==> src/rtl/vc_mem_net_adapter.sv <==
// Bridges a client memory request/response port onto a request network and a response network.
// Net message = {dest, src, payload}; mem req = {type, addr, len, data}; mem resp = {type, len, data}.

`ifndef VC_MEM_REQ_MSG_SZ
`define VC_MEM_REQ_MSG_SZ(a_, d_) (1 + (a_) + $clog2((d_) / 8) + (d_))
`endif

`ifndef VC_MEM_RESP_MSG_SZ
`define VC_MEM_RESP_MSG_SZ(a_, d_) (1 + $clog2((d_) / 8) + (d_))
`endif

`ifndef VC_NET_MSG_SZ
`define VC_NET_MSG_SZ(p_, s_) ((p_) + 2 * (s_))
`endif

module vc_mem_net_adapter #(
    parameter int p_num_nodes    = 4,
    parameter int p_addr_sz      = 8,
    parameter int p_data_sz      = 32,
    parameter int p_node_id      = 0,
    parameter int p_dest_lsb     = 0,
    parameter int p_max_inflight = 4,

    localparam int c_srcdest_sz      = $clog2(p_num_nodes),
    localparam int c_cnt_sz          = $clog2(p_max_inflight + 1),
    localparam int c_memreq_msg_sz   = `VC_MEM_REQ_MSG_SZ(p_addr_sz, p_data_sz),
    localparam int c_memresp_msg_sz  = `VC_MEM_RESP_MSG_SZ(p_addr_sz, p_data_sz),
    localparam int c_reqnet_msg_sz   = `VC_NET_MSG_SZ(c_memreq_msg_sz, c_srcdest_sz),
    localparam int c_respnet_msg_sz  = `VC_NET_MSG_SZ(c_memresp_msg_sz, c_srcdest_sz)
) (
    input  logic                        clk,
    input  logic                        reset,

    input  logic [c_memreq_msg_sz-1:0]  memreq_msg,
    input  logic                        memreq_val,
    output logic                        memreq_rdy,

    output logic [c_reqnet_msg_sz-1:0]  netin_msg,
    output logic                        netin_val,
    input  logic                        netin_rdy,

    input  logic [c_respnet_msg_sz-1:0] netout_msg,
    input  logic                        netout_val,
    output logic                        netout_rdy,

    output logic [c_memresp_msg_sz-1:0] memresp_msg,
    output logic                        memresp_val,
    input  logic                        memresp_rdy,

    output logic [c_cnt_sz-1:0]         inflight_cnt,
    output logic                        err
);

    localparam int c_len_sz       = $clog2(p_data_sz / 8);
    localparam int c_req_addr_lsb = c_len_sz + p_data_sz;

    localparam logic [c_srcdest_sz-1:0] c_node_id  = c_srcdest_sz'(p_node_id);
    localparam logic [c_cnt_sz-1:0]     c_max_cnt  = c_cnt_sz'(p_max_inflight);
    localparam logic [c_cnt_sz-1:0]     c_cnt_one  = c_cnt_sz'(1);

    // ---------------------------------------------------------------
    // Message field helpers
    // ---------------------------------------------------------------

    function automatic logic [p_addr_sz-1:0] mem_req_addr(
        input logic [c_memreq_msg_sz-1:0] msg
    );
        return msg[c_req_addr_lsb +: p_addr_sz];
    endfunction

    function automatic logic [c_reqnet_msg_sz-1:0] net_req_to_bits(
        input logic [c_srcdest_sz-1:0]    dest,
        input logic [c_srcdest_sz-1:0]    src,
        input logic [c_memreq_msg_sz-1:0] payload
    );
        return {dest, src, payload};
    endfunction

    // ---------------------------------------------------------------
    // State
    // ---------------------------------------------------------------

    logic [c_cnt_sz-1:0]     cnt_q,  cnt_d;
    logic [c_srcdest_sz-1:0] dest_q, dest_d;
    logic                    err_q,  err_d;

    // ---------------------------------------------------------------
    // Request path
    // ---------------------------------------------------------------

    logic [p_addr_sz-1:0]    req_addr;
    logic [c_srcdest_sz-1:0] req_dest;
    logic                    can_issue;
    logic                    req_fire;

    logic [c_srcdest_sz-1:0] resp_dest;
    logic [c_srcdest_sz-1:0] resp_src;
    logic                    resp_fire;
    logic                    resp_err;

    assign req_addr = mem_req_addr(memreq_msg);
    assign req_dest = req_addr[p_dest_lsb +: c_srcdest_sz];

    // Every outstanding request targets one node, so responses cannot reorder. A full
    // tracker still accepts when a response retires in the same cycle; the destination
    // switch waits on the registered count alone.
    assign can_issue = ((cnt_q == '0) || (req_dest == dest_q))
                    && ((cnt_q < c_max_cnt) || resp_fire);

    assign netin_msg  = net_req_to_bits(req_dest, c_node_id, memreq_msg);
    assign netin_val  = memreq_val && can_issue;
    assign memreq_rdy = netin_rdy && can_issue;
    assign req_fire   = netin_val && netin_rdy;

    // ---------------------------------------------------------------
    // Response path (zero latency pass-through)
    // ---------------------------------------------------------------

    assign resp_dest   = netout_msg[c_respnet_msg_sz-1 -: c_srcdest_sz];
    assign resp_src    = netout_msg[c_memresp_msg_sz +: c_srcdest_sz];
    assign memresp_msg = netout_msg[c_memresp_msg_sz-1:0];
    assign memresp_val = netout_val;
    assign netout_rdy  = memresp_rdy;
    assign resp_fire   = netout_val && netout_rdy;

    assign resp_err = (cnt_q == '0) || (resp_dest != c_node_id) || (resp_src != dest_q);

    // ---------------------------------------------------------------
    // Next state
    // ---------------------------------------------------------------

    // NOTE: every variable gets its hold value first so no path leaves it unassigned (no latch).
    always_comb begin
        cnt_d  = cnt_q;
        dest_d = dest_q;
        err_d  = err_q;

        if (req_fire && !resp_fire) begin
            cnt_d = cnt_q + c_cnt_one;
        end else if (resp_fire && !req_fire && (cnt_q != '0)) begin
            cnt_d = cnt_q - c_cnt_one;
        end

        if (req_fire) begin
            dest_d = req_dest;
        end

        if (resp_fire && resp_err) begin
            err_d = 1'b1;
        end
    end

    // NOTE: state uses non-blocking assignments so every register samples pre-edge values.
    always_ff @(posedge clk) begin
        if (!reset) begin
            cnt_q  <= '0;
            dest_q <= '0;
            err_q  <= 1'b0;
        end else begin
            cnt_q  <= cnt_d;
            dest_q <= dest_d;
            err_q  <= err_d;
        end
    end

    assign inflight_cnt = cnt_q;
    assign err          = err_q;

endmodule
==> config.mk <==
export PLATFORM = asap7
export DESIGN_NAME = vc_mem_net_adapter
export DESIGN_NICKNAME = d
export VERILOG_FILES = /design/src/rtl/vc_mem_net_adapter.sv
export SDC_FILE = /design/constraint.sdc
export NUM_CORES = 1
export LEC_CHECK = 0
export BUFFER_PORTS_ARGS = -buffer_cell BUFx2_ASAP7_75t_R
export CORE_MARGIN = 1.5
export CORE_UTILIZATION = 31
export CORNER = BC
export CTS_BUF_LIST = BUFx2_ASAP7_75t_R BUFx4_ASAP7_75t_R BUFx8_ASAP7_75t_R
export DETAILED_ROUTE_END_ITERATION = 7
export PLACE_DENSITY = 0.83
export SKIP_CTS_REPAIR_TIMING = 1
export SLEW_MARGIN = 15
export SYNTH_ARGS = -nofsm -noshare
export SYNTH_HDL_FRONTEND = slang
export SYNTH_SLANG_ARGS = --single-unit
==> constraint.sdc <==
# times in ps, capacitances in fF
create_clock -name clk -period 220 [get_ports clk]
set_input_delay 0 -clock clk [delete_from_list [all_inputs] [get_ports clk]]
set_output_delay 0 -clock clk [all_outputs]
set_load 2 [all_outputs]
==> results of run 1 <==
registers in the layout, summed over array words and instances, names as in the netlist:
signal / flops
dest_q: 2
err: 1
inflight_cnt: 3
cell families (layout without fill, tap and decap cells):
group / count (synthesis) / in the layout / synth area share (%)
buffers and inverters: 93 / 39 / 47.3
AO/OA/AOI/OAI: 17 / 17 / 15.0
adder cells (fa/ha/maj): 1 / 1 / 1.48
AND/OR/NAND/NOR: 24 / 24 / 16.1
flip-flops: 6 / 6 / 12.6
XOR/XNOR: 6 / 6 / 7.17
other: 1 / 2 / 0.316
power groups by stage:
stage               Sequential (mW)  Combinational [mW]  Clock [mW]
finish                       0.0612               0.156      0.0339
CTS                          0.0613               0.156      0.0342
global placement             0.0621               0.155           0
detailed placement           0.0624               0.156           0
global route                 0.0616               0.164      0.0356
floorplan                    0.0673               0.159           0
routing by layer:
metal	vias to the layer above	GRT usage, %	wire length (um)
M1	282	-	-
M2	345	5.11	72
M3	69	4.96	89
M4	116	2.64	44
M5	36	2.55	39
M6	0	1.52	6
M7	-	0	0
cell type report:
type                       count  area, sq um
timing repair buffer          28         2.10
tap                           48         1.40
fill                         205         31.6
multi-input combinational     48         5.50
tie                            2       0.0875
clock buffer                   3        0.219
inverter                       8        0.350
sequential                     6         1.75
per-stage QoR:
step | util, % | power [mW]
floorplan | - | 0.227
global placement | 25.8 | 0.217
detailed placement | 25.8 | 0.218
CTS | 26.3 | 0.252
global route | 26.5 | 0.261
finish | 26.5 | 0.251
cells in the final DEF (no fill, tap or decap):
cell type  instances
BUFx2             27
FAx1               1
AND3x1             5
AOI221x1           1
OA31x2             1
AO221x1            1
NAND2x1            5
OR5x1              1
DFFHQNx1           6
TIELOx1            2
INVx1              8
AO221x2            1
AO32x2             1
AND5x1             1
AO22x1             1
XNOR2x2            4
NAND3x1            1
AND2x2            11
OA211x2            2
BUFx3              4
AO21x1             7
XOR2x1             2
AO32x1             2
critical path, delay by kind of cell (launching register included):
family / cells / cell delay, ps
xor+xnor: 1 / 24
fa+ha+maj: 1 / 30
compound gates: 2 / 53
buf+inv: 1 / 9
simple gates: 2 / 27
flops: 1 / 41
worst max path at each step:
stage | slack (ps) | start | end
floorplan | 17 | dest_q[0] | inflight_cnt[1]
global placement | 24 | dest_q[0] | inflight_cnt[1]
detailed placement | 21 | dest_q[0] | inflight_cnt[1]
CTS | 25 | dest_q[0] | inflight_cnt[1]
global route | 18 | dest_q[0] | inflight_cnt[1]
finish | 25 | dest_q[0] | inflight_cnt[1]
==> flow_metrics.tcl, run 1 <==
set metrics [dict create \
    final_max_slew_viol_count 0 \
    detail_route.drc_violations 0 \
    core_area_sq_um 43.0 \
    clock-root-buffer "BUFx2" \
    routed_wirelength_um 252 \
    synthTopCellsByArea "BUFx2 45%, DFFHQNx1 13%, AND2x2 7.0%, XNOR2x2 4.6%, AO21x1 4.4%" \
    slew_headroom_pct 89.2 \
    r2r_cells 7 \
    postSynthCellCount 148 \
    placedCellCount 139 \
    power_switching_mw 0.0949 \
    timing.fmax_mhz 5130 \
    first_pass_grt_wire_length_um 367 \
    setup_viol 0 \
    antenna-diode-count 0 \
    worst_slack_placed_ps 21.0 \
    crit_end_category "flop" \
    critical_register_to_register_path_startpoint "dest_q[0]" \
    dp_hpwl_um 216 \
    p_per_area_mw_per_mm2 22000 \
    start_util_pct 32.1 \
    clkLatencyLatePin_ps 27 \
    holdPathStages 0 \
    run_status "completed" \
    ctsLongestPathBuffers 2 \
    critical_path_required_ps 238 \
    timing.hold.worst.class "in2out" \
    finalCritPeriodShare_pct 88.7 \
    crit_type "reg2reg" \
    cts-buffers-inserted 3 \
    drt_first_pass_iters 2 \
    synthesis.area_sq_um 13.8 \
    grt.overflow.total 0 \
    worstPathArrival_ps 213 \
    r2r_setup_slack_ps 25 \
    timing_worst_slew_pin_value_ps 34.5 \
    cp_slowest_stage_delay_ps 41 \
    min_period_ps 195 \
    finish.cell_count_without_fillers 143 \
    internal_power_mw 0.156 \
    rsz0062_at_grt "false" \
    hp-start "memreq_msg[31]" \
    wl_per_cell_um 1.76 \
    largest_net_degree_at_the_start_of_global_routing 12 \
    timing.critical_path.slowest_stage_cell "DFFHQNx1" \
    layout-drive-gt1-share_pct 53.7 \
    final_hold_viol_count 0 \
    pin_count 178 \
    ant_nets 0 \
    worstPathCellList "XOR2x1, AO32x1, NAND2x1, FAx1, INVx1, AND2x2, AO221x2" \
    netlist.top_cell.by_area "BUFx2" \
    power.combinational.fraction_pct 62.1 \
    numClockSinks 6 \
    power.leakage_nw 6.93 \
    routed_via_density 5.93 \
    maxCapViolations 0 \
    fin_worst_hold_slack_ps 0.0411 \
    vias 848 \
    synth_seq_area_share_pct 12.6 \
    final.setup.tns_ps 0 \
    placement.cell_area_sq_um 11.1 \
    fin_skew_ps 1.12 \
    synth_top_flop_cell "DFFHQNx1" \
    fin_area_sq_um 11.4 \
    yosys.cell_count.top_type "BUFx2" \
    synth_top_area_share_pct 44.8 \
    synth-seq-cells 6 \
    drt_iter0_markers 13 \
    seqPwrFrac_pct 24.4 \
    fp.dieW_um 9.68 \
    yosys_warnings 1 \
    areaGrowthSynthToFinish_pct -17.6 \
    synth_top_cells_by_count "85 x BUFx2, 11 x AND2x2, 8 x INVx1" \
    critical_path.max_fanout 4 \
    synth_area_per_cell_sq_um 0.0935 \
    clock_input_transition_at_the_sequential_cells_of_the_worst_setup_and_hold_paths_ps 10 \
    fp.dieH_um 9.68 \
    vdd_drop_max_v 0.00268 \
    first_global_vias 814 \
    power_frac_clock_pct 13.5 \
    dieArea_sq_um 93.7 \
    global_route.usage.total_pct 3.20 \
    setup.worst_path.start_class "flop" \
    place_congestion 0.477 \
    rows 24 \
    post_layout_worst_setup_margin_ps 24.9 \
    worstHoldEndpoint "netin_msg[31]" \
    cts_tree "done" \
    sw_frac_of_total_pct 37.8 \
    finalNetCount 186 \
    timing.rr.end "inflight_cnt[1]" \
    ys_async_sr_fraction_pct 0 \
    cts_htree_levels 1 \
    placement.io_buffers 23 \
    netlist-cell-type-count 22 \
]
Power figures use the tool's default switching activity.
==> inputs of run 2 (changes only) <==
--- a/config.mk
+++ b/config.mk
@@ -12,6 +12,7 @@
 export CTS_BUF_LIST = BUFx2_ASAP7_75t_R BUFx4_ASAP7_75t_R BUFx8_ASAP7_75t_R
 export DETAILED_ROUTE_END_ITERATION = 7
 export PLACE_DENSITY = 0.83
+export SETUP_SLACK_MARGIN = 50.0
 export SKIP_CTS_REPAIR_TIMING = 1
 export SLEW_MARGIN = 15
 export SYNTH_ARGS = -nofsm -noshare
==> run 2 against run 1 <==
  * Sequential share of layout area shrank 0.35 points
  * Utilization grew 0.61 points
  * Via count is 3.7% higher
  * Critical path depth is the same
  * Worst setup slack improved by 5.5 ps
  * Sequential cell count unchanged
  * Non-clock buffer count is 3 higher
  * Register-to-register slack improved by 6 ps
  * Hold slack barely moved
  * Largest power group unchanged
  * Final area increased by 2.3%
  * Cell count grew 2.1%
  * Fmax rose by 2.9%
==> flow_metrics.tcl, run 2 (same netlist as run 1, synthesis figures left out) <==
set metrics [dict create \
    routed-wl-m3_um 86 \
    areaGrowthSynthToFinish_pct -15.7 \
    critical_path_required_ps 238 \
    antenna-diode-count 0 \
    pin_count 178 \
    seqPwrFrac_pct 23.7 \
    max_reg_flops 3 \
    final_max_slew_viol_count 0 \
    routed_via_density 6.02 \
    ant_nets 0 \
    ctsLongestPathBuffers 2 \
    timing.fmax_mhz 5280 \
    routed_wirelength_um 246 \
    final_core_util_pct 27.1 \
    layout-drive-gt1-share_pct 55.1 \
    power.leakage_nw 7.16 \
    grt.overflow.total 0 \
    finalNetCount 189 \
    setup.worst_path.start_class "flop" \
    start_util_pct 32.1 \
    holdPathStages 0 \
    power_frac_clock_pct 12.7 \
    vias 879 \
    cts_tree "done" \
    p_per_area_mw_per_mm2 22200 \
    final.setup.tns_ps 0 \
    crit_end_category "flop" \
    worstPathArrival_ps 208 \
    dieArea_sq_um 93.7 \
    global_route.usage.total_pct 3.03 \
    top_layer_used "M6" \
    fp.dieW_um 9.68 \
    wl_per_cell_um 1.68 \
    crit_type "reg2reg" \
    sw_frac_of_total_pct 37.0 \
    cts-buffers-inserted 3 \
    largest_net_degree_at_the_start_of_global_routing 12 \
    hp-start "netout_msg[5]" \
    worstHoldEndpoint "memresp_msg[5]" \
    r2r_cells 7 \
    power.combinational.fraction_pct 63.6 \
    critical_path.max_fanout 2 \
    detail_route.drc_violations 0 \
    r2r_setup_slack_ps 30 \
    critical_register_to_register_path_startpoint "dest_q[1]" \
    timing.rr.end "inflight_cnt[1]" \
    finalCritPeriodShare_pct 86.1 \
    fp.dieH_um 9.68 \
    layout.cells.most_common_list "27 x BUFx2, 11 x AND2x2, 8 x INVx1" \
    rsz0062_at_grt "true" \
    place_congestion 0.481 \
    dp_hpwl_um 203 \
    numClockSinks 6 \
    min_period_ps 190 \
    rows 24 \
    setup_viol 0 \
    internal_power_mw 0.163 \
    clock-root-buffer "BUFx2" \
    clock_input_transition_at_the_sequential_cells_of_the_worst_setup_and_hold_paths_ps 9 \
    maxCapViolations 0 \
    cts_htree_levels 1 \
    timing.hold.worst.class "in2out" \
    fin_skew_ps 1.19 \
    power_switching_mw 0.0957 \
    vdd_drop_max_v 0.00286 \
    fill_cells 210 \
    drt_first_pass_iters 3 \
    mostFrequentLayoutCell "BUFx2" \
    drt-m2-wl_um 72 \
    placement.io_buffers 23 \
    slew_headroom_pct 88.9 \
    first_global_vias 717 \
    run_status "completed" \
    drt_iter0_markers 34 \
    final_hold_viol_count 0 \
    first_pass_grt_wire_length_um 335 \
    detailroute.wirelength.m4_um 42 \
    timing_worst_slew_pin_value_ps 35.6 \
    core_area_sq_um 43.0 \
    clkLatencyLatePin_ps 27 \
]
## run 2: cell types whose count changed in the layout (fill, tap and decap cells not counted)
cell   delta
BUFx3     +3
## run 2: power groups by stage
| stage | Sequential (mW) | Combinational (mW) | Clock [mW] |
|---|---|---|---|
| 2_1_floorplan | 0.0673 | 0.159 | 0 |
| 3_3_place_gp | 0.0621 | 0.155 | 0 |
| 3_5_place_dp | 0.0623 | 0.155 | 0 |
| 4_1_cts | 0.0614 | 0.156 | 0.0334 |
| 5_1_grt | 0.0618 | 0.172 | 0.0347 |
| 6_report | 0.0613 | 0.165 | 0.0330 |
## run 2: per-stage QoR
stage / setup WS [ps] / instance area [sq um] / power [mW] / cells / hold slack, ps
6_report: 30.5 / 11.7 / 0.259 / 146 / 0.0411
2_1_floorplan: 17.4 / 13.9 / 0.227 / 149 / 11.1
3_3_place_gp: 23.3 / 11.1 / 0.217 / 139 / 0.0412
4_1_cts: 26.4 / 11.3 / 0.251 / 142 / -1.68
3_5_place_dp: 22.7 / 11.1 / 0.218 / 139 / 0.0412
5_1_grt: 26.8 / 11.7 / 0.268 / 146 / 0.0457
## run 2: worst max path at each step
stage | start | to | slack (ps) | cells after the start
4_1_cts | dest_q[0] | inflight_cnt[1] | 26 | 7
6_report | dest_q[1] | inflight_cnt[1] | 30 | 7
5_1_grt | dest_q[1] | inflight_cnt[1] | 27 | 7
3_5_place_dp | dest_q[0] | inflight_cnt[1] | 23 | 7
3_3_place_gp | dest_q[0] | inflight_cnt[1] | 23 | 7
2_1_floorplan | dest_q[0] | inflight_cnt[1] | 17 | 7
## run 2: final cells by class
class / instances / area (sq um) / share of cell area (%)
clock buffer: 3 / 0.219 / 1.88
multi-input combinational: 48 / 5.50 / 47.1
tap: 48 / 1.40 / 12.0
inverter: 8 / 0.350 / 3.00
timing repair buffer: 31 / 2.36 / 20.3
tie: 2 / 0.0875 / 0.750
sequential: 6 / 1.75 / 15.0
## run 2: critical path, stage by stage, from the launching register on
cell and delay, ps:
DFFHQNx1 41, XOR2x1 22, AO32x1 27, NAND2x1 15, FAx1 31, INVx1 9
AND2x2 14, AO221x2 22
## run 2: routing by layer
layer / track usage, % / up-vias
M1: - / 287
M6: 1.52 / 0
M7: 0 / -
M5: 2.27 / 36
M2: 5.12 / 355
M3: 4.41 / 87
M4: 2.64 / 114
==> inputs of run 3 (changes only) <==
--- a/config.mk
+++ b/config.mk
@@ -12,6 +12,7 @@
 export CTS_BUF_LIST = BUFx2_ASAP7_75t_R BUFx4_ASAP7_75t_R BUFx8_ASAP7_75t_R
 export DETAILED_ROUTE_END_ITERATION = 7
 export PLACE_DENSITY = 0.83
+export RECOVER_POWER = 100
 export SETUP_SLACK_MARGIN = 50.0
 export SKIP_CTS_REPAIR_TIMING = 1
 export SLEW_MARGIN = 15
==> run 3 against run 2 <==
  * Sequential power barely moved
  * Critical path depth did not move
  * Sequential cell count stayed put
  * Largest power group unchanged
  * Die area unchanged
  * Fmax is essentially flat
  * Global-route usage unchanged
  * Highest routed layer unchanged
  * Routed wire length stayed put
  * Clock power barely moved
==> flow_metrics.tcl, run 3 (same netlist as run 1, synthesis figures left out) <==
set metrics [dict create \
    run_status "completed" \
    numClockSinks 6 \
    timing.fmax_mhz 5280 \
    setup_viol 0 \
    critical_path_required_ps 239 \
    clock_input_transition_at_the_sequential_cells_of_the_worst_setup_and_hold_paths_ps 9 \
    vdd_drop_max_v 0.00279 \
    pin_count 178 \
    final_core_util_pct 27.0 \
    largest_net_degree_at_the_start_of_global_routing 12 \
    antenna-diode-count 0 \
    layout-drive-gt1-share_pct 54.1 \
    routed_via_density 6.05 \
    fp.dieW_um 9.68 \
    rsz0062_at_grt "true" \
    clkLatencyLatePin_ps 27 \
    min_period_ps 189 \
    crit_type "reg2reg" \
    detail_route.drc_violations 0 \
    grt.overflow.total 0 \
    areaGrowthSynthToFinish_pct -16.1 \
    global_route.usage.total_pct 3.03 \
    timing.hold.worst.class "in2out" \
    placement.io_buffers 23 \
    slew_headroom_pct 88.9 \
    drt-m2-wl_um 71 \
    dp_hpwl_um 203 \
    finalNetCount 189 \
    clock-root-buffer "BUFx2" \
    setup.worst_path.start_class "flop" \
    detailroute.wirelength.m4_um 43 \
    final_max_slew_viol_count 0 \
    cts_tree "done" \
    finalCritPeriodShare_pct 86.1 \
    dieArea_sq_um 93.7 \
    cts-buffers-inserted 3 \
    place_congestion 0.481 \
    wl_per_cell_um 1.68 \
    timing_worst_slew_pin_value_ps 35.6 \
    routed-wl-m3_um 87 \
    cp_slowest_stage_delay_ps 41 \
    worstPathArrival_ps 208 \
    ant_nets 0 \
    first_global_vias 717 \
    start_util_pct 32.1 \
    fp.dieH_um 9.68 \
    mostFrequentLayoutCell "BUFx2" \
    ctsLongestPathBuffers 2 \
    critical_path.max_fanout 2 \
    fin_skew_ps 1.13 \
    power.leakage_nw 7.01 \
    path_delay_family "compound AO/OA/AOI/OAI gates" \
    maxCapViolations 0 \
    timing.critical_path.slowest_stage_cell "DFFHQNx1" \
    drt_first_pass_iters 3 \
    rows 24 \
    post-layout-total-power_mw 0.256 \
    core_area_sq_um 43.0 \
    worstPathCellList "XOR2x1, AO32x1, NAND2x1, FAx1, INVx1, AND2x2, AO221x2" \
    final.setup.tns_ps 0 \
    max_reg_flops 3 \
    first_pass_grt_wire_length_um 335 \
    p_per_area_mw_per_mm2 22100 \
    final_hold_viol_count 0 \
    crit_end_category "flop" \
    cts_htree_levels 1 \
    drt_iter0_markers 36 \
    cp_num_buf_inv 1 \
    routed_wirelength_um 246 \
    layout.cells.most_common_list "30 x BUFx2, 11 x AND2x2, 8 x INVx1" \
    vias 883 \
]
## run 3: changes by cell type in the layout (fill, tap and decap cells not counted)
cell	previous run	this run
AO32x1	2	3
AO32x2	1	0
BUFx3	7	4
BUFx2	27	30
## run 3: per-layer routing
metal	vias to the layer above	GRT usage (%)	part of all wire (%)
M3	87	4.41	35
M5	36	2.27	15
M1	287	-	-
M2	359	5.12	29
M4	114	2.64	17
M7	-	0	0
M6	0	1.52	2.8
## run 3: area by class of cell
cell class | count | area, sq um
flip-flops and latches | 6 | 1.75
inverters | 8 | 0.350
repair buffers | 31 | 2.32
multi-input cells | 48 | 5.48
clock buffers | 3 | 0.219
well taps | 48 | 1.40
tie cells | 2 | 0.0875
fillers | 212 | 31.4
## run 3: final timing paths
path	cells past startpoint	slack, ps	start	endpoint
worst max-delay path	7	31	dest_q[1]	inflight_cnt[1]
worst min-delay path	0	0.04	netout_msg[5]	memresp_msg[5]
worst max register to register	7	31	dest_q[1]	inflight_cnt[1]
worst min register to register	3	55	err	err
## run 3: metrics by stage
step | worst slack, ps | cells | hold slack (ps) | area (sq um)
2_1_floorplan | 17.4 | 149 | 11.1 | 13.9
3_3_place_gp | 23.3 | 139 | 0.0412 | 11.1
3_5_place_dp | 22.7 | 139 | 0.0412 | 11.1
4_1_cts | 26.4 | 142 | -1.68 | 11.3
5_1_grt | 26.8 | 146 | 0.0457 | 11.6
6_report | 30.6 | 146 | 0.0411 | 11.6
## run 3: worst register-to-register path: cells and delay by family (launching register included)
kind	cells	stage delay, ps
adder cells (fa/ha/maj)	1	31
AO/OA/AOI/OAI	2	49
flip-flops	1	41
buffers and inverters	1	9
XOR/XNOR	1	22
AND/OR/NAND/NOR	2	30
## run 3: report_power, final
group / switching, mW / internal (mW) / total (mW)
Sequential: 0.00613 / 0.0550 / 0.0612
Clock: 0.0150 / 0.0181 / 0.0331
Combinational: 0.0745 / 0.0873 / 0.162
